<file path="config.mk">
export PLATFORM = asap7
export DESIGN_NAME = fetch_queue_flat
export DESIGN_NICKNAME = d
export VERILOG_FILES = /design/src/rtl/fetch_queue_if.sv /design/src/rtl/fetch_queue.sv /design/src/flat_wrapper.sv
export SDC_FILE = /design/constraint.sdc
export NUM_CORES = 1
export LEC_CHECK = 0
export ABC_AREA = 1
export BUFFER_PORTS_ARGS = -buffer_cell BUFx4_ASAP7_75t_R
export CAP_MARGIN = 20
export CORE_MARGIN = 1
export CORE_UTILIZATION = 45
export CORNER = WC
export CTS_CLUSTER_DIAMETER = 5
export DETAILED_ROUTE_END_ITERATION = 6
export PLACE_DENSITY = 0.71
export SYNTH_ARGS = -nofsm -noshare
export SYNTH_HDL_FRONTEND = slang
export SYNTH_SLANG_ARGS = --single-unit
</file>
<file path="constraint.sdc">
# times in ps, capacitances in fF
create_clock -name clk -period 450 [get_ports clk]
set_input_delay 45 -clock clk [delete_from_list [all_inputs] [get_ports clk]]
set_output_delay 45 -clock clk [all_outputs]
set_load 2 [all_outputs]
</file>
<file path="src/rtl/fetch_queue_if.sv">
// Fetch-to-decode handshake bundle for fetch_queue: push side from fetch, pop side to decode.
// master = the environment (fetch + decode), slave = the queue itself.
interface fetch_queue_if #(
  parameter int XLEN = 32
);
  logic            push_valid;
  logic            push_ready;
  logic [XLEN-1:0] push_pc;
  logic [XLEN-1:0] push_inst;
  logic            pop_valid;
  logic            pop_ready;
  logic [XLEN-1:0] pop_pc;
  logic [XLEN-1:0] pop_inst;

  modport master (
    output push_valid, push_pc, push_inst, pop_ready,
    input  push_ready, pop_valid, pop_pc, pop_inst
  );

  modport slave (
    input  push_valid, push_pc, push_inst, pop_ready,
    output push_ready, pop_valid, pop_pc, pop_inst
  );
endinterface

</file>
<file path="src/rtl/fetch_queue.sv">
// Circular PC/instruction queue between fetch and decode, with flush and a saturating drop counter.
// Optional build macro FETCHQ_BYPASS_EN: an empty queue forwards the pushed pair to decode in the same cycle.
module fetch_queue #(
  parameter int DEPTH = 4,
  parameter int XLEN  = 32
) (
  input  logic                     clk,
  input  logic                     rst,
  input  logic                     flush,
  fetch_queue_if.slave             fq,
  output logic [$clog2(DEPTH):0]   count,
  output logic [7:0]               flush_drops
);
  localparam int PW = $clog2(DEPTH);
  localparam int CW = PW + 1;

  logic [PW-1:0]   rd_ptr_q, rd_ptr_d;
  logic [PW-1:0]   wr_ptr_q, wr_ptr_d;
  logic [CW-1:0]   count_q, count_d;
  logic [7:0]      drops_q, drops_d;

  logic [XLEN-1:0] pc_mem   [DEPTH];
  logic [XLEN-1:0] inst_mem [DEPTH];

  logic            empty, full, bypass;
  logic            push_rdy, pop_vld;
  logic [XLEN-1:0] pop_pc_c, pop_inst_c;
  logic            push_fire, pop_fire, store, retire;
  logic [8:0]      drops_sum;

  always_comb begin
    empty    = (count_q == '0);
    full     = (count_q == CW'(DEPTH));
    push_rdy = !full && !flush;
    bypass   = 1'b0;
`ifdef FETCHQ_BYPASS_EN
    bypass   = empty && fq.push_valid && !flush;
`else
    bypass   = 1'b0;
`endif
    pop_vld    = (!empty && !flush) || bypass;
    pop_pc_c   = '0;
    pop_inst_c = '0;
    if (!empty && !flush) begin
      pop_pc_c   = pc_mem[rd_ptr_q];
      pop_inst_c = inst_mem[rd_ptr_q];
    end else if (bypass) begin
      pop_pc_c   = fq.push_pc;
      pop_inst_c = fq.push_inst;
    end

    push_fire = fq.push_valid && push_rdy;
    pop_fire  = pop_vld && fq.pop_ready;
    // A bypassed pair consumed in the same cycle never touches the storage.
    store     = push_fire && !(bypass && pop_fire);
    retire    = pop_fire && !bypass;

    rd_ptr_d = rd_ptr_q + PW'(retire);
    wr_ptr_d = wr_ptr_q + PW'(store);
    count_d  = count_q;
    case ({store, retire})
      2'b10:   count_d = count_q + CW'(1);
      2'b01:   count_d = count_q - CW'(1);
      default: count_d = count_q;
    endcase

    drops_sum = {1'b0, drops_q} + 9'(count_q);
    drops_d   = drops_q;
    if (flush) begin
      rd_ptr_d = '0;
      wr_ptr_d = '0;
      count_d  = '0;
      drops_d  = drops_sum[8] ? 8'hFF : drops_sum[7:0];
    end
  end

  always_ff @(posedge clk) begin
    if (rst) begin
      rd_ptr_q <= '0;
      wr_ptr_q <= '0;
      count_q  <= '0;
      drops_q  <= '0;
    end else begin
      rd_ptr_q <= rd_ptr_d;
      wr_ptr_q <= wr_ptr_d;
      count_q  <= count_d;
      drops_q  <= drops_d;
    end
  end

  // Storage is deliberately left unreset; occupancy alone decides what is visible.
  always_ff @(posedge clk) begin
    if (store) begin
      pc_mem[wr_ptr_q]   <= fq.push_pc;
      inst_mem[wr_ptr_q] <= fq.push_inst;
    end
  end

  assign fq.push_ready = push_rdy;
  assign fq.pop_valid  = pop_vld;
  assign fq.pop_pc     = pop_pc_c;
  assign fq.pop_inst   = pop_inst_c;
  assign count         = count_q;
  assign flush_drops   = drops_q;
endmodule

</file>
<file path="src/flat_wrapper.sv">
// flat-port wrapper written by rule: the top's interface ports become plain ports
module fetch_queue_flat 
#(
  parameter int DEPTH = 4,
  parameter int XLEN  = 32
)
  (clk, rst, flush, count, flush_drops, fq_push_valid, fq_push_pc, fq_push_inst, fq_pop_ready, fq_push_ready, fq_pop_valid, fq_pop_pc, fq_pop_inst);
  fetch_queue_if #(.XLEN(XLEN)) fq_i ();
  input  logic clk;
  input  logic rst;
  input  logic flush;
  output logic [$clog2(DEPTH):0] count;
  output logic [7:0] flush_drops;
  input wire logic [$bits(fq_i.push_valid)-1:0] fq_push_valid;
  input wire logic [$bits(fq_i.push_pc)-1:0] fq_push_pc;
  input wire logic [$bits(fq_i.push_inst)-1:0] fq_push_inst;
  input wire logic [$bits(fq_i.pop_ready)-1:0] fq_pop_ready;
  output wire logic [$bits(fq_i.push_ready)-1:0] fq_push_ready;
  output wire logic [$bits(fq_i.pop_valid)-1:0] fq_pop_valid;
  output wire logic [$bits(fq_i.pop_pc)-1:0] fq_pop_pc;
  output wire logic [$bits(fq_i.pop_inst)-1:0] fq_pop_inst;
  assign fq_i.push_valid = fq_push_valid;
  assign fq_i.push_pc = fq_push_pc;
  assign fq_i.push_inst = fq_push_inst;
  assign fq_i.pop_ready = fq_pop_ready;
  assign fq_push_ready = fq_i.push_ready;
  assign fq_pop_valid = fq_i.pop_valid;
  assign fq_pop_pc = fq_i.pop_pc;
  assign fq_pop_inst = fq_i.pop_inst;
  fetch_queue #(.DEPTH(DEPTH), .XLEN(XLEN)) u_core (.clk(clk), .rst(rst), .flush(flush), .fq(fq_i), .count(count), .flush_drops(flush_drops));
endmodule
</file>
; After elaboration in Yosys (flattened, before gate mapping)
; Memory sizes are Yosys's and may differ from the RTL's. A register that Yosys moved wholly into a read port is not among the register bits.
; Index checks and enable logic that the tools add are counted.
[totals]
reg_bits = 15
ram_bits = 256
in_bits = 69
word_cells = 32
n_memories = 2
[op_classes]
add_sub_neg = 5
eq_ne = 3
n_mux = 8
reduce_logical = 10
[memory_table]
columns = name, depth, width, read_ports, rd_clocked_by_memory_dff, wr, line
row1 = u_core.inst_mem, 4, 32, 1, 1, 1, fetch_queue.sv:23  ; logic [XLEN-1:0] inst_mem [DEPTH];
row2 = u_core.pc_mem, 4, 32, 1, 1, 1, fetch_queue.sv:22  ; logic [XLEN-1:0] pc_mem [DEPTH];
[ops]
columns = operator, n
row1 = 32-bit two-way mux, 2
row2 = 8-bit by 3-bit adder with 9-bit output, 1
row3 = 8-bit two-way mux, 1
row4 = 3-bit case mux with 2 select lines, 1
row5 = 2-bit by 1-bit adder with 2-bit output, 2
row6 = 1-bit logical AND, 4
row7 = 2-bit two-way mux, 2
row8 = "3-bit by 1-bit adder with 3-bit output, second input constant", 1
row9 = "3-bit equality test, second input constant", 1
row10 = 1-bit logical NOT, 3
row11 = 3-bit logical NOT, 1
row12 = "3-bit by 1-bit subtractor with 3-bit output, second input constant", 1
row13 = "2-bit by 1-bit equality test with 1-bit output, second input constant", 1
row14 = "2-bit equality test, second input constant", 1
row15 = 1-bit two-way mux, 2
row16 = 2-bit nonzero test, 1
row17 = 2-bit OR reduction, 1

; Longest topological paths before layout
; Gate-level depths: netlist of run 1.
[logic_depth]
ltp_word = 6
ltp_mapped = 10

; Least setup slack after synthesis of run 1
; Ideal clock, no wire load.
[synth_timing]
path_type = register -> register
from = register u_core.count_q[1], in the netlist u_core.count[1]
to = memory u_core.inst_mem[2][25]
setup_time_ps = 28.1
t_arrival_ps = 385.9
setup_slack_ps = 36.0
stages_incl_launch_ff = 11
n_path_buf = 3
synth_period_minus_slack_ps = 414.0
cell_sequence = DFFHQNx1 > BUFx6f > NAND2x2 > OAI21x1 > NOR2x2 > NAND2x2 > NOR2x2 > BUFx6f > BUFx4f > NOR2x1 > AO21x2
[synth_between]
elab_chain_cells = 6
[synth_rtl]
columns = item, line
row1 = from (decl), fetch_queue.sv:19  ; logic [CW-1:0] count_q, count_d;
row2 = from (signal assigned), fetch_queue.sv:86  ; count_q <= count_d;
row3 = 3-bit equality test, fetch_queue.sv:33  ; full = (count_q == CW'(DEPTH));
row4 = 1-bit logical NOT, fetch_queue.sv:34  ; push_rdy = !full && !flush;
row5 = 1-bit logical AND, fetch_queue.sv:34
row6 = 1-bit logical AND, fetch_queue.sv:52  ; push_fire = fq.push_valid && push_rdy;
row7 = 1-bit two-way mux, fetch_queue.sv:93  ; if (store) begin
row8 = 1-bit two-way mux (implied by the code), fetch_queue.sv:95  ; inst_mem[wr_ptr_q] <= fq.push_inst;
row9 = to (decl), fetch_queue.sv:23
; No other way between the ends.

==> flow_summary.rst, run 1 <==
.. list-table::
   :header-rows: 1

   * - Metric
     - Value
   * - Number of cell rows
     - 74
   * - Prevailing post-synth register cell
     - DFFHQNx1_ASAP7_75t_R
   * - Most prevalent standard cell on the critical path
     - AO21x1_ASAP7_75t_R
   * - Clock slew at reported path FFs
     - between 20 and 25 ps
   * - Detailed-route wire length
     - 3810 um
   * - Area share of the largest cell type after synthesis
     - 0.435
   * - Dominant cell type by area after synthesis
     - DFFHQNx1_ASAP7_75t_R
   * - Top delay family on crit path
     - flip-flops
   * - Via density per instance
     - between 6 and 7
   * - Routability Congestion
     - around 0.54
   * - Biggest area contributors in the synthesized netlist
     - DFFHQNx1_ASAP7_75t_R 43%, AO21x1_ASAP7_75t_R 13%, OAI21x1_ASAP7_75t_R 8.5%
   * - Leak pwr
     - approximately 3300 nW
   * - Vertical extent of the die
     - 22.1 um
   * - Routed Antenna Nets
     - 0
   * - Max-capacitance violation count
     - 0
   * - Via count of the routed design
     - around 13000
   * - Gate count of the mapped netlist
     - 1319
   * - Die W
     - between 20 and 25 um
   * - Largest net degree at the start of global routing
     - between 40 and 50
   * - Nature of the critical path startpoint
     - flip-flop
   * - H-Tree Depth
     - 2
   * - Worst r2r path cells
     - 9
   * - Post-synth cell types
     - 27
   * - Register area
     - between 70 and 80 um^2
   * - Fillcell total
     - slightly below 2000
   * - Sinks on the clock net
     - 271
   * - Required @ worst endpoint
     - just over 400 ps
   * - Highest fanout seen on the critical path
     - 11
   * - Total stage count of the critical path
     - 6
   * - Slew at the pin closest to its max-slew limit
     - 133 ps
   * - Yosys warnings
     - 1
   * - Clock root buffer master
     - BUFx4_ASAP7_75t_R
   * - Total half-perimeter wirelength after legalization and detailed placement
     - between 2000 and 2500 um
   * - Arithmetic-cell share of the synthesized area counting full adders, half adders and majority gates
     - 0.00185
   * - Total length of routed M3 wires
     - ~1900 um
   * - Timing startpoint of the critical path
     - u_core.rd_ptr_q[0]$_SDFF_PP0_
   * - Total Routing Usage GR
     - 0.0936
   * - First-iteration detailed-routing DRC count
     - between 200 and 250
   * - Areal power density over the cells
     - between 6000 and 7000 mW/mm^2
   * - Average wire per cell in the routed design
     - slightly above 2 um
   * - Headroom to the max-slew limit
     - 0.585
   * - Boundary pin count
     - 146
   * - Via count of the first global-routing pass
     - roughly 12000
   * - Post-synthesis async set-or-reset flop share
     - 0
   * - Number of nets in the synthesized netlist
     - between 1000 and 1500
   * - Synthesized-area fraction occupied by and/or/nand/nor cells
     - 0.157
   * - Global-route wire length before repair
     - approximately 6000 um
   * - Placed Instances
     - roughly 1600
   * - Type of the worst setup path
     - flip-flop to output port
   * - Worst-case vdd ir drop
     - approximately 3.0 mV
   * - Complex-gate fraction of the synthesized area
     - 0.331
   * - Worst Hold Class
     - input pin to flip-flop
   * - IO buf count
     - approximately 150
   * - Worst-skew pair later-pin latency
     - 146 ps
   * - Unrepaired setup endpoints after global routing
     - true
   * - Antenna diodes
     - 0
   * - Number of CTS-inserted buffers
     - 42
   * - Total power draw
     - about 1.5 mW
   * - M4 WL post-DR
     - between 200 and 300 um
   * - CTS tree
     - done
   * - Max Freq
     - approximately 1800 MHz
   * - Post-detailed-route DRC marker count
     - 0
   * - Outcome
     - complete, but fails checks
   * - Final setup vio count
     - 66
   * - Post-synthesis to final-layout area growth
     - 26.1%
   * - Nets
     - about 1800
   * - Xor and xnor area share after synthesis
     - 0.00530
   * - Final Hold Viols
     - 0
   * - Fraction of the yosys area taken by sequential cells
     - 0.435
   * - Gr ovfl total
     - 0
   * - CP Buf/Inv Count
     - 3
   * - Fraction of layout instances using a drive strength above 1
     - 0.394
   * - Maximum single-stage delay on the critical path
     - 134 ps
   * - DRT M2 WL
     - 1510 um
   * - Final period utilization
     - 1.22
   * - Endpoint of the most critical setup path
     - fq_pop_inst[30]
   * - CP Data Arrival Time
     - slightly above 500 ps
   * - Violations in the final reports
     - setup timing
   * - Maximum number of buffers from clock root to sink
     - 3
   * - Area of the multi-input gates
     - about 90 um^2
   * - Reg2Reg Capture Point
     - u_core.flush_drops[3]$_SDFFE_PP0P_
   * - Post-Synthesis Mean Instance Area
     - about 0.14 um^2
   * - Combinational family with the most area after synthesis
     - compound AO/OA/AOI/OAI gates
   * - Final Slew Violations
     - 0
   * - Non-filler cells in the finished layout
     - about 1900
   * - Ordered cell list for the critical path
     - BUFx12f, BUFx6f, AO21x1, AO21x1, AOI21x1, BUFx4
   * - Initial core utilization
     - 0.454
   * - Clock tree skew after final layout
     - roughly 11 ps
   * - Flop2flop setup slack
     - 18 ps
   * - Syn Std Cell Area
     - roughly 180 um^2
   * - Critical Path End Type
     - output port
   * - #FFs+latches synth
     - 271
   * - Minimum setup slack in the final design
     - -97.6 ps
   * - Critical-path cell with the highest stage delay
     - DFFHQNx3_ASAP7_75t_R
   * - Die Footprint
     - about 500 um^2
   * - Final min period
     - around 550 ps
   * - RR Startpoint
     - u_core.count[0]$_SDFFE_PP0P_
   * - Most frequent cell after synthesis
     - AO21x1_ASAP7_75t_R
   * - Core ar.
     - around 400 um^2
   * - Number of iterations in the first detailed-routing pass
     - 3
   * - Most numerous cell types in the synthesized netlist
     - 276 x AO21x1_ASAP7_75t_R, 271 x DFFHQNx1_ASAP7_75t_R, 144 x NOR2x1_ASAP7_75t_R
==> worst register-to-register path, stage by stage, from the launching register on <==
cell and delay (ps):
DFFHQNx1_ASAP7_75t_R 91, BUFx2_ASAP7_75t_R 44, NOR2x1_ASAP7_75t_R 23, INVx1_ASAP7_75t_R 22
FAx1_ASAP7_75t_R 48, MAJx2_ASAP7_75t_R 55, AND2x2_ASAP7_75t_R 38, NAND2x1_ASAP7_75t_R 38
AOI21x1_ASAP7_75t_R 23, BUFx2_ASAP7_75t_R 30
==> cell usage in the layout (no fill, tap or decap) <==
cell type             count
AO21x1_ASAP7_75t_R      276
DFFHQNx1_ASAP7_75t_R    269
BUFx2_ASAP7_75t_R       245
NOR2x1_ASAP7_75t_R      144
OAI21x1_ASAP7_75t_R     133
NAND2x1_ASAP7_75t_R     131
BUFx4_ASAP7_75t_R       119
AO21x2_ASAP7_75t_R      112
AOI21x1_ASAP7_75t_R      72
BUFx6f_ASAP7_75t_R       67
BUFx8_ASAP7_75t_R        38
BUFx3_ASAP7_75t_R        21
INVx1_ASAP7_75t_R        17
BUFx4f_ASAP7_75t_R       14
NAND2x2_ASAP7_75t_R      12
BUFx10_ASAP7_75t_R        9
INVx3_ASAP7_75t_R         7
XOR2x2_ASAP7_75t_R        6
NAND3x1_ASAP7_75t_R       6
OA21x2_ASAP7_75t_R        6
NOR2x2_ASAP7_75t_R        5
AND3x1_ASAP7_75t_R        5
BUFx12f_ASAP7_75t_R       5
BUFx5_ASAP7_75t_R         5
INVx6_ASAP7_75t_R         2
AND2x2_ASAP7_75t_R        2
DFFHQNx3_ASAP7_75t_R      2
INVx2_ASAP7_75t_R         1
INVx4_ASAP7_75t_R         1
AND2x4_ASAP7_75t_R        1
OR3x2_ASAP7_75t_R         1
MAJx2_ASAP7_75t_R         1
OR2x2_ASAP7_75t_R         1
AND4x1_ASAP7_75t_R        1
FAx1_ASAP7_75t_R          1
INVx5_ASAP7_75t_R         1
BUFx24_ASAP7_75t_R        1
==> cell type report <==
type / instances / share of cell area
Sequential cell: 271 / 0.345
Timing Repair Buffer: 455 / 0.190
Inverter: 23 / 0.00554
Clock buffer: 69 / 0.0461
Tap cell: 148 / 0.0188
Clock inverter: 6 / 0.00204
Multi-Input combinational cell: 916 / 0.393
==> per-stage QoR <==
stage	TNS [ps]	cell area (um^2)	util	hold WS [ps]	setup slack (ps)
6_report	-5739	229	0.572	12.4	-97.6
5_1_grt	-7415	229	0.572	0.661	-124
4_1_cts	-6273	223	0.558	0.0292	-111
3_5_place_dp	0	197	0.493	75.2	22.3
3_3_place_gp	0	197	0.493	74.4	31.7
2_1_floorplan	0	182	-	52.0	36.0
==> what timing repair did <==
item	CTS	global route
endpoints found under the setup margin	66	100
gates resized for setup	101	29
endpoints found under the hold margin	269	137
gates cloned	2	3
hold buffers	164	56
pin swaps	21	3
setup buffers	9	7
==> flip-flops by register name (all words and copies together), names as in the netlist <==
name,flops
u_core.inst_mem,128
u_core.pc_mem,128
u_core.flush_drops,8
u_core.count,3
u_core.rd_ptr_q,2
u_core.wr_ptr_q,2
==> power by group <==
group / total [mW] / internal (mW) / switching (mW)
Clock: 0.564 / 0.346 / 0.217
Sequential: 0.745 / 0.690 / 0.0545
Combinational: 0.225 / 0.137 / 0.0851
==> worst min path at each step <==
stage / startpoint / end / depth (start not counted)
2_1_floorplan: fq_push_inst[10] / u_core.inst_mem[3][10]$_DFFE_PP_ / 2
3_3_place_gp: u_core.inst_mem[3][8]$_DFFE_PP_ / u_core.inst_mem[3][8]$_DFFE_PP_ / 1
3_5_place_dp: u_core.pc_mem[1][5]$_DFFE_PP_ / u_core.pc_mem[1][5]$_DFFE_PP_ / 1
4_1_cts: fq_push_pc[14] / u_core.pc_mem[1][14]$_DFFE_PP_ / 5
5_1_grt: flush / u_core.flush_drops[1]$_SDFFE_PP0P_ / 6
6_report: fq_push_pc[28] / u_core.pc_mem[1][28]$_DFFE_PP_ / 5
==> cells by family (layout without fill, tap and decap cells) <==
group	count (synthesis)	count (layout)
AND/OR/NAND/NOR	309	309
adder cells (fa/ha/maj)	2	2
AO/OA/AOI/OAI	599	599
buffers and inverters	132	553
XOR/XNOR	6	6
flip-flops	271	271
==> per-layer routing <==
layer	share of wire	vias up	track usage
M7	0	-	0
M6	0	0	0
M5	0.033	0	0.0268
M4	0.077	144	0.0241
M3	0.49	570	0.192
M2	0.40	7109	0.213
M1	-	5246	-
Power figures use the tool's default switching activity.
==> inputs of run 2 (changes only) <==
--- a/config.mk
+++ b/config.mk
@@ -8,6 +8,7 @@
 export ABC_AREA = 1
 export BUFFER_PORTS_ARGS = -buffer_cell BUFx4_ASAP7_75t_R
 export CAP_MARGIN = 20
+export CORE_ASPECT_RATIO = 1.25
 export CORE_MARGIN = 1
 export CORE_UTILIZATION = 45
 export CORNER = WC
==> run 2 against run 1 <==
The flow still finishes with violations (setup timing). Sequential power increased by 0.5%. Register-to-register slack got worse by 11 ps. Flip-flop and latch count is the same. Hold slack worse by 8.8 ps. First-iteration DRC count fell by 20%. Core utilization up 1.6 points. Critical endpoint is now fq_pop_inst[0].
==> flow_summary.rst, run 2 (synthesis results as in run 1) <==
.. list-table::
   :header-rows: 1

   * - Metric
     - Value
   * - Clock root buffer master
     - BUFx8_ASAP7_75t_R
   * - Critical-path cell with the highest stage delay
     - DFFHQNx3_ASAP7_75t_R
   * - Final Slew Violations
     - 0
   * - Nets
     - roughly 1700
   * - Gr ovfl total
     - 0
   * - H-Tree Depth
     - 2
   * - Critical Path End Type
     - output port
   * - CP Buf/Inv Count
     - 4
   * - Core ar.
     - between 300 and 400 um^2
   * - CP Data Arrival Time
     - approximately 470 ps
   * - Switching power share of the total
     - 0.229
   * - Total half-perimeter wirelength after legalization and detailed placement
     - roughly 2400 um
   * - Number of iterations in the first detailed-routing pass
     - 4
   * - Clock tree skew after final layout
     - ~11 ps
   * - IO buf count
     - 145
   * - Reg power frac
     - 0.416
   * - Combinational share of power
     - 0.123
   * - Number of cell rows
     - 82
   * - Routability Congestion
     - 0.552
   * - Worst-case vdd ir drop
     - between 2 and 3 mV
   * - Die W
     - 20.0 um
   * - Post-synthesis to final-layout area growth
     - 28.5%
   * - Antenna diodes
     - 0
   * - Final Core Density
     - 0.588
   * - Placed Instances
     - 1569
   * - Areal power density over the cells
     - around 7700 mW/mm^2
   * - Detailed-route wire length
     - around 4000 um
   * - Total Routing Usage GR
     - 0.0978
   * - Number of CTS-inserted buffers
     - 37
   * - Net Sw Power
     - around 0.41 mW
   * - Ordered cell list for the critical path
     - BUFx6f, INVx8, BUFx12f, AO21x1, AO21x1, AOI21x1, BUFx6f
   * - Top delay family on crit path
     - buffers and inverters
   * - Slew at the pin closest to its max-slew limit
     - between 100 and 150 ps
   * - Max-capacitance violation count
     - 0
   * - Sinks on the clock net
     - about 270
   * - Fraction of layout instances using a drive strength above 1
     - 0.368
   * - Global-route wire length before repair
     - 6210 um
   * - Average wire per cell in the routed design
     - 2.16 um
   * - Leak pwr
     - 3470 nW
   * - Most common cell after layout, fill and taps aside
     - AO21x1_ASAP7_75t_R
   * - Worst-skew pair later-pin latency
     - about 120 ps
   * - Internal power of the cells
     - approximately 1.4 mW
   * - Required @ worst endpoint
     - ~410 ps
   * - Die Footprint
     - between 400 and 500 um^2
   * - Final Hold Viols
     - 0
   * - Final period utilization
     - 1.14
   * - CTS tree
     - done
   * - Highest fanout seen on the critical path
     - 8
   * - First-iteration detailed-routing DRC count
     - 185
   * - Final min period
     - 513 ps
   * - Unrepaired setup endpoints after global routing
     - true
   * - Via density per instance
     - roughly 7
   * - Outcome
     - complete, but fails checks
   * - Post-detailed-route DRC marker count
     - 0
   * - Clock slew at reported path FFs
     - 17 ps
   * - Via count of the first global-routing pass
     - roughly 12000
   * - Maximum number of buffers from clock root to sink
     - 3
   * - Final setup vio count
     - 65
   * - Violations in the final reports
     - setup timing
   * - Routed Antenna Nets
     - 0
   * - Maximum single-stage delay on the critical path
     - approximately 120 ps
   * - Minimum setup slack in the final design
     - -63.3 ps
   * - Worst Hold Class
     - input pin to flip-flop
   * - Headroom to the max-slew limit
     - 0.540
   * - Initial core utilization
     - 0.458
   * - Type of the worst setup path
     - flip-flop to output port
   * - Largest net degree at the start of global routing
     - 49
   * - Nature of the critical path startpoint
     - flip-flop
   * - Fillcell total
     - between 1500 and 2000
   * - Top library cells by usage in the layout, fill and taps aside
     - 276 x AO21x1_ASAP7_75t_R, 269 x DFFHQNx1_ASAP7_75t_R, 193 x BUFx2_ASAP7_75t_R
   * - Via count of the routed design
     - ~13000
   * - Vertical extent of the die
     - 24.5 um
   * - Boundary pin count
     - roughly 150
   * - Clock Power Share
     - 0.461
   * - Setup Slack @ Placement
     - 27.0 ps
   * - Non-filler cells in the finished layout
     - between 1500 and 2000
   * - Max Freq
     - roughly 2000 MHz
## run 2: changes by cell type in the layout (fill, tap and decap cells not counted), moves of 4 or more
cell	change
BUFx10_ASAP7_75t_R	-4
BUFx12f_ASAP7_75t_R	+11
BUFx16f_ASAP7_75t_R	+32
BUFx2_ASAP7_75t_R	-52
BUFx24_ASAP7_75t_R	+4
BUFx3_ASAP7_75t_R	-10
BUFx4_ASAP7_75t_R	-36
BUFx6f_ASAP7_75t_R	+9
BUFx8_ASAP7_75t_R	-31
INVx3_ASAP7_75t_R	-5
## run 2: through the flow
stage                     TNS, ps  hold slack, ps  instance area, um^2  power (mW)
after floorplan                 0            52.0                  182       0.917
after global placement          0            74.3                  195       0.953
after detailed placement        0            75.2                  195       0.957
after CTS                   -3797          0.0357                  231        1.81
after global routing        -4779          0.0265                  233        1.85
final                       -3671            3.54                  233        1.80
## run 2: layout make-up
type	count	area, um^2	area share
repair inverters	1	0.146	0.000625
flip-flops and latches	271	79.1	0.339
multi-input cells	916	89.9	0.385
repair buffers	398	41.3	0.177
clock buffers	52	14.8	0.0636
clock inverters	11	2.04	0.00874
inverters	23	1.27	0.00543
well taps	164	4.78	0.0205
## run 2: per-layer routing
layer  track usage  routed length, um  vias up
M4          0.0257                337      120
M5          0.0244                131        0
M6               0                  0        0
M7               0                  0        -
M2           0.215               1520     6904
M1               -                  -     5117
M3           0.209               1980      618
## run 2: timing repair
| item | CTS | global route |
|---|---|---|
| hold buffers | 170 | 5 |
| gates resized for setup | 163 | 36 |
| gates cloned | 16 | 0 |
| pin swaps | 7 | 4 |
| setup endpoints to repair | 66 | 68 |
| setup buffers | 9 | 6 |
| hold endpoints to repair | 264 | 7 |
## run 2: worst paths after layout
kind | from | endpoint | slack (ps) | cells past startpoint
max | u_core.rd_ptr_q[0]$_SDFF_PP0_ | fq_pop_inst[0] | -63 | 7
min | fq_push_inst[3] | u_core.inst_mem[3][3]$_DFFE_PP_ | 4 | 4
max reg2reg | u_core.count[0]$_SDFFE_PP0P_ | u_core.inst_mem[2][10]$_DFFE_PP_ | 7 | 9
min reg2reg | u_core.inst_mem[3][11]$_DFFE_PP_ | u_core.inst_mem[3][11]$_DFFE_PP_ | 75 | 1
## run 2: power by group through the flow
stage | logic [mW] | registers [mW] | clock network, mW
after floorplan | 0.160 | 0.756 | 0
after global placement | 0.192 | 0.761 | 0
after detailed placement | 0.195 | 0.762 | 0
after CTS | 0.220 | 0.749 | 0.838
after global routing | 0.233 | 0.753 | 0.860
final | 0.222 | 0.749 | 0.831
## run 2: worst register-to-register path, stage by stage, from the launching register on
cell                  delay, ps
DFFHQNx1_ASAP7_75t_R         92
NAND2x2_ASAP7_75t_R          21
BUFx2_ASAP7_75t_R            33
OAI21x1_ASAP7_75t_R          30
NOR2x2_ASAP7_75t_R           35
NAND2x2_ASAP7_75t_R          33
NOR2x2_ASAP7_75t_R           28
BUFx8_ASAP7_75t_R            67
NOR2x1_ASAP7_75t_R           48
AO21x2_ASAP7_75t_R           30
==> inputs of run 3 (changes only) <==
==> constraint.sdc (replaced) <==
# times in ps, capacitances in fF
create_clock -name clk -period 645 [get_ports clk]
set_input_delay 64.5 -clock clk [delete_from_list [all_inputs] [get_ports clk]]
set_output_delay 64.5 -clock clk [all_outputs]
set_load 2 [all_outputs]
==> run 3 against run 2 <==
The flow now finishes without violations. Combinational power decreased by 36%. Routed wire length decreased by 13%. Sequential share of layout area is 3.0 points higher. Flip-flop and latch count did not move. Setup slack better by 76 ps. Hold slack better by 3.9 ps. Via count shrank 6.4%. Cell area down 8.0%. Sequential power fell by 30%. Global-route usage is 1.1 points lower. Register-to-register slack improved by 110 ps. Die area did not move. Critical path type unchanged.
==> flow_summary.rst, run 3 (synthesis results as in run 1) <==
.. list-table::
   :header-rows: 1

   * - Metric
     - Value
   * - Routability Congestion
     - about 0.54
   * - Number of iterations in the first detailed-routing pass
     - 2
   * - Final Hold Viols
     - 0
   * - Maximum number of buffers from clock root to sink
     - 3
   * - Die W
     - 20.0 um
   * - Headroom to the max-slew limit
     - 0.295
   * - Max-capacitance violation count
     - 0
   * - Outcome
     - finished, final reports clean
   * - Detailed-route wire length
     - roughly 3500 um
   * - IO buf count
     - about 150
   * - Unrepaired setup endpoints after global routing
     - true
   * - Number of CTS-inserted buffers
     - 36
   * - Total half-perimeter wirelength after legalization and detailed placement
     - about 2200 um
   * - Sinks on the clock net
     - about 270
   * - Total length of routed M3 wires
     - about 1700 um
   * - Final Slew Violations
     - 0
   * - Clock tree skew after final layout
     - roughly 11 ps
   * - Required @ worst endpoint
     - ~580 ps
   * - Total cell area at the placement stage
     - approximately 190 um^2
   * - Routed Antenna Nets
     - 0
   * - Final Core Density
     - 0.541
   * - Via density per instance
     - 7.12
   * - Antenna diodes
     - 0
   * - DRT M2 WL
     - ~1400 um
   * - Initial core utilization
     - 0.458
   * - Via count of the routed design
     - ~12000
   * - Top library cells by usage in the layout, fill and taps aside
     - 276 x AO21x1_ASAP7_75t_R, 269 x DFFHQNx1_ASAP7_75t_R, 145 x BUFx4_ASAP7_75t_R
   * - Boundary pin count
     - roughly 150
   * - First-iteration detailed-routing DRC count
     - between 150 and 200
   * - CP Data Arrival Time
     - about 570 ps
   * - Vertical extent of the die
     - 24.5 um
   * - Final min period
     - roughly 630 ps
   * - Highest fanout seen on the critical path
     - 83
   * - Slew at the pin closest to its max-slew limit
     - 226 ps
   * - Number of cell rows
     - 82
   * - Nets
     - about 1600
   * - Via count of the first global-routing pass
     - ~11000
   * - Summed area of non-filler cells in the final layout
     - between 200 and 250 um^2
   * - Die Footprint
     - around 500 um^2
   * - Critical Path End Type
     - output port
   * - Minimum setup slack in the final design
     - 12.9 ps
   * - Areal power density over the cells
     - around 5700 mW/mm^2
   * - Setup Slack @ Placement
     - approximately 130 ps
   * - Core ar.
     - 397 um^2
   * - Gr ovfl total
     - 0
   * - Clock root buffer master
     - BUFx8_ASAP7_75t_R
   * - H-Tree Depth
     - 2
   * - CTS tree
     - done
   * - Largest net degree at the start of global routing
     - 84
   * - Clock slew at reported path FFs
     - 17 ps
   * - Global-route wire length before repair
     - 5610 um
   * - Worst-skew pair later-pin latency
     - between 100 and 150 ps
   * - Total Routing Usage GR
     - 0.0864
   * - Most common cell after layout, fill and taps aside
     - AO21x1_ASAP7_75t_R
   * - Post-synthesis to final-layout area growth
     - 18.2%
   * - Post-detailed-route DRC marker count
     - 0
   * - Final period utilization
     - 0.980
   * - Worst Hold Class
     - input pin to flip-flop
   * - Average wire per cell in the routed design
     - 2.07 um
   * - Type of the worst setup path
     - flip-flop to output port
   * - Worst-case vdd ir drop
     - about 1.8 mV
   * - M4 WL post-DR
     - approximately 270 um
   * - Fraction of layout instances using a drive strength above 1
     - 0.301
   * - Nature of the critical path startpoint
     - flip-flop
   * - Leak pwr
     - between 2000 and 3000 nW
   * - Minimum hold slack
     - ~7.4 ps
   * - Final setup vio count
     - 0
   * - Max Freq
     - ~1600 MHz
   * - Post-CTS setup repair buffer count
     - 0
==> run 3: report_power, final <==
| part | switching, mW | total, mW | internal [mW] |
|---|---|---|---|
| Combinational | 0.0552 | 0.141 | 0.0841 |
| Clock | 0.195 | 0.569 | 0.374 |
| Sequential | 0.0380 | 0.522 | 0.484 |
==> run 3: timing repair <==
action	CTS	global route
endpoints found under the setup margin	14	19
resized for setup	1	1
hold buffers	66	0
endpoints found under the hold margin	264	0
==> run 3: per-stage QoR <==
stage	std cells	TNS [ps]	power, mW
after global routing	1677	-16.8	1.26
after CTS	1677	0	1.24
final	1677	0	1.23
after floorplan	1319	0	0.640
after detailed placement	1545	0	0.668
after global placement	1545	0	0.666
==> run 3: path summary, 6_finish.rpt <==
kind | endpoint | slack [ps] | from | cells past startpoint
worst min-delay path | u_core.flush_drops[2]$_SDFFE_PP0P_ | 7 | flush | 3
worst max-delay path | fq_pop_pc[16] | 13 | u_core.rd_ptr_q[0]$_SDFF_PP0_ | 5
worst min register to register | u_core.inst_mem[1][16]$_DFFE_PP_ | 75 | u_core.inst_mem[1][16]$_DFFE_PP_ | 1
worst max register to register | u_core.pc_mem[0][31]$_DFFE_PP_ | 114 | u_core.count[1]$_SDFFE_PP0P_ | 8
==> run 3: cell type report <==
| class | count | area [um^2] |
|---|---|---|
| fill | 1982 | 182 |
| multi-input combinational | 916 | 89.9 |
| sequential | 271 | 79.1 |
| timing repair buffer | 237 | 22.7 |
| clock buffer | 51 | 14.1 |
| tap | 164 | 4.78 |
| clock inverter | 15 | 2.95 |
| inverter | 23 | 1.17 |
==> run 3: metal layers <==
metal / share of wire / track usage
M2: 0.40 / 0.197
M3: 0.49 / 0.178
M4: 0.077 / 0.0229
M5: 0.035 / 0.0222
M6: 0 / 0
M7: 0 / 0
==> run 3: worst max-delay path, stage by stage (launching register included) <==
cell and delay, ps:
DFFHQNx3_ASAP7_75t_R 139, BUFx5_ASAP7_75t_R 115, AO21x1_ASAP7_75t_R 60, AO21x1_ASAP7_75t_R 39, AOI21x1_ASAP7_75t_R 20, BUFx4_ASAP7_75t_R 48
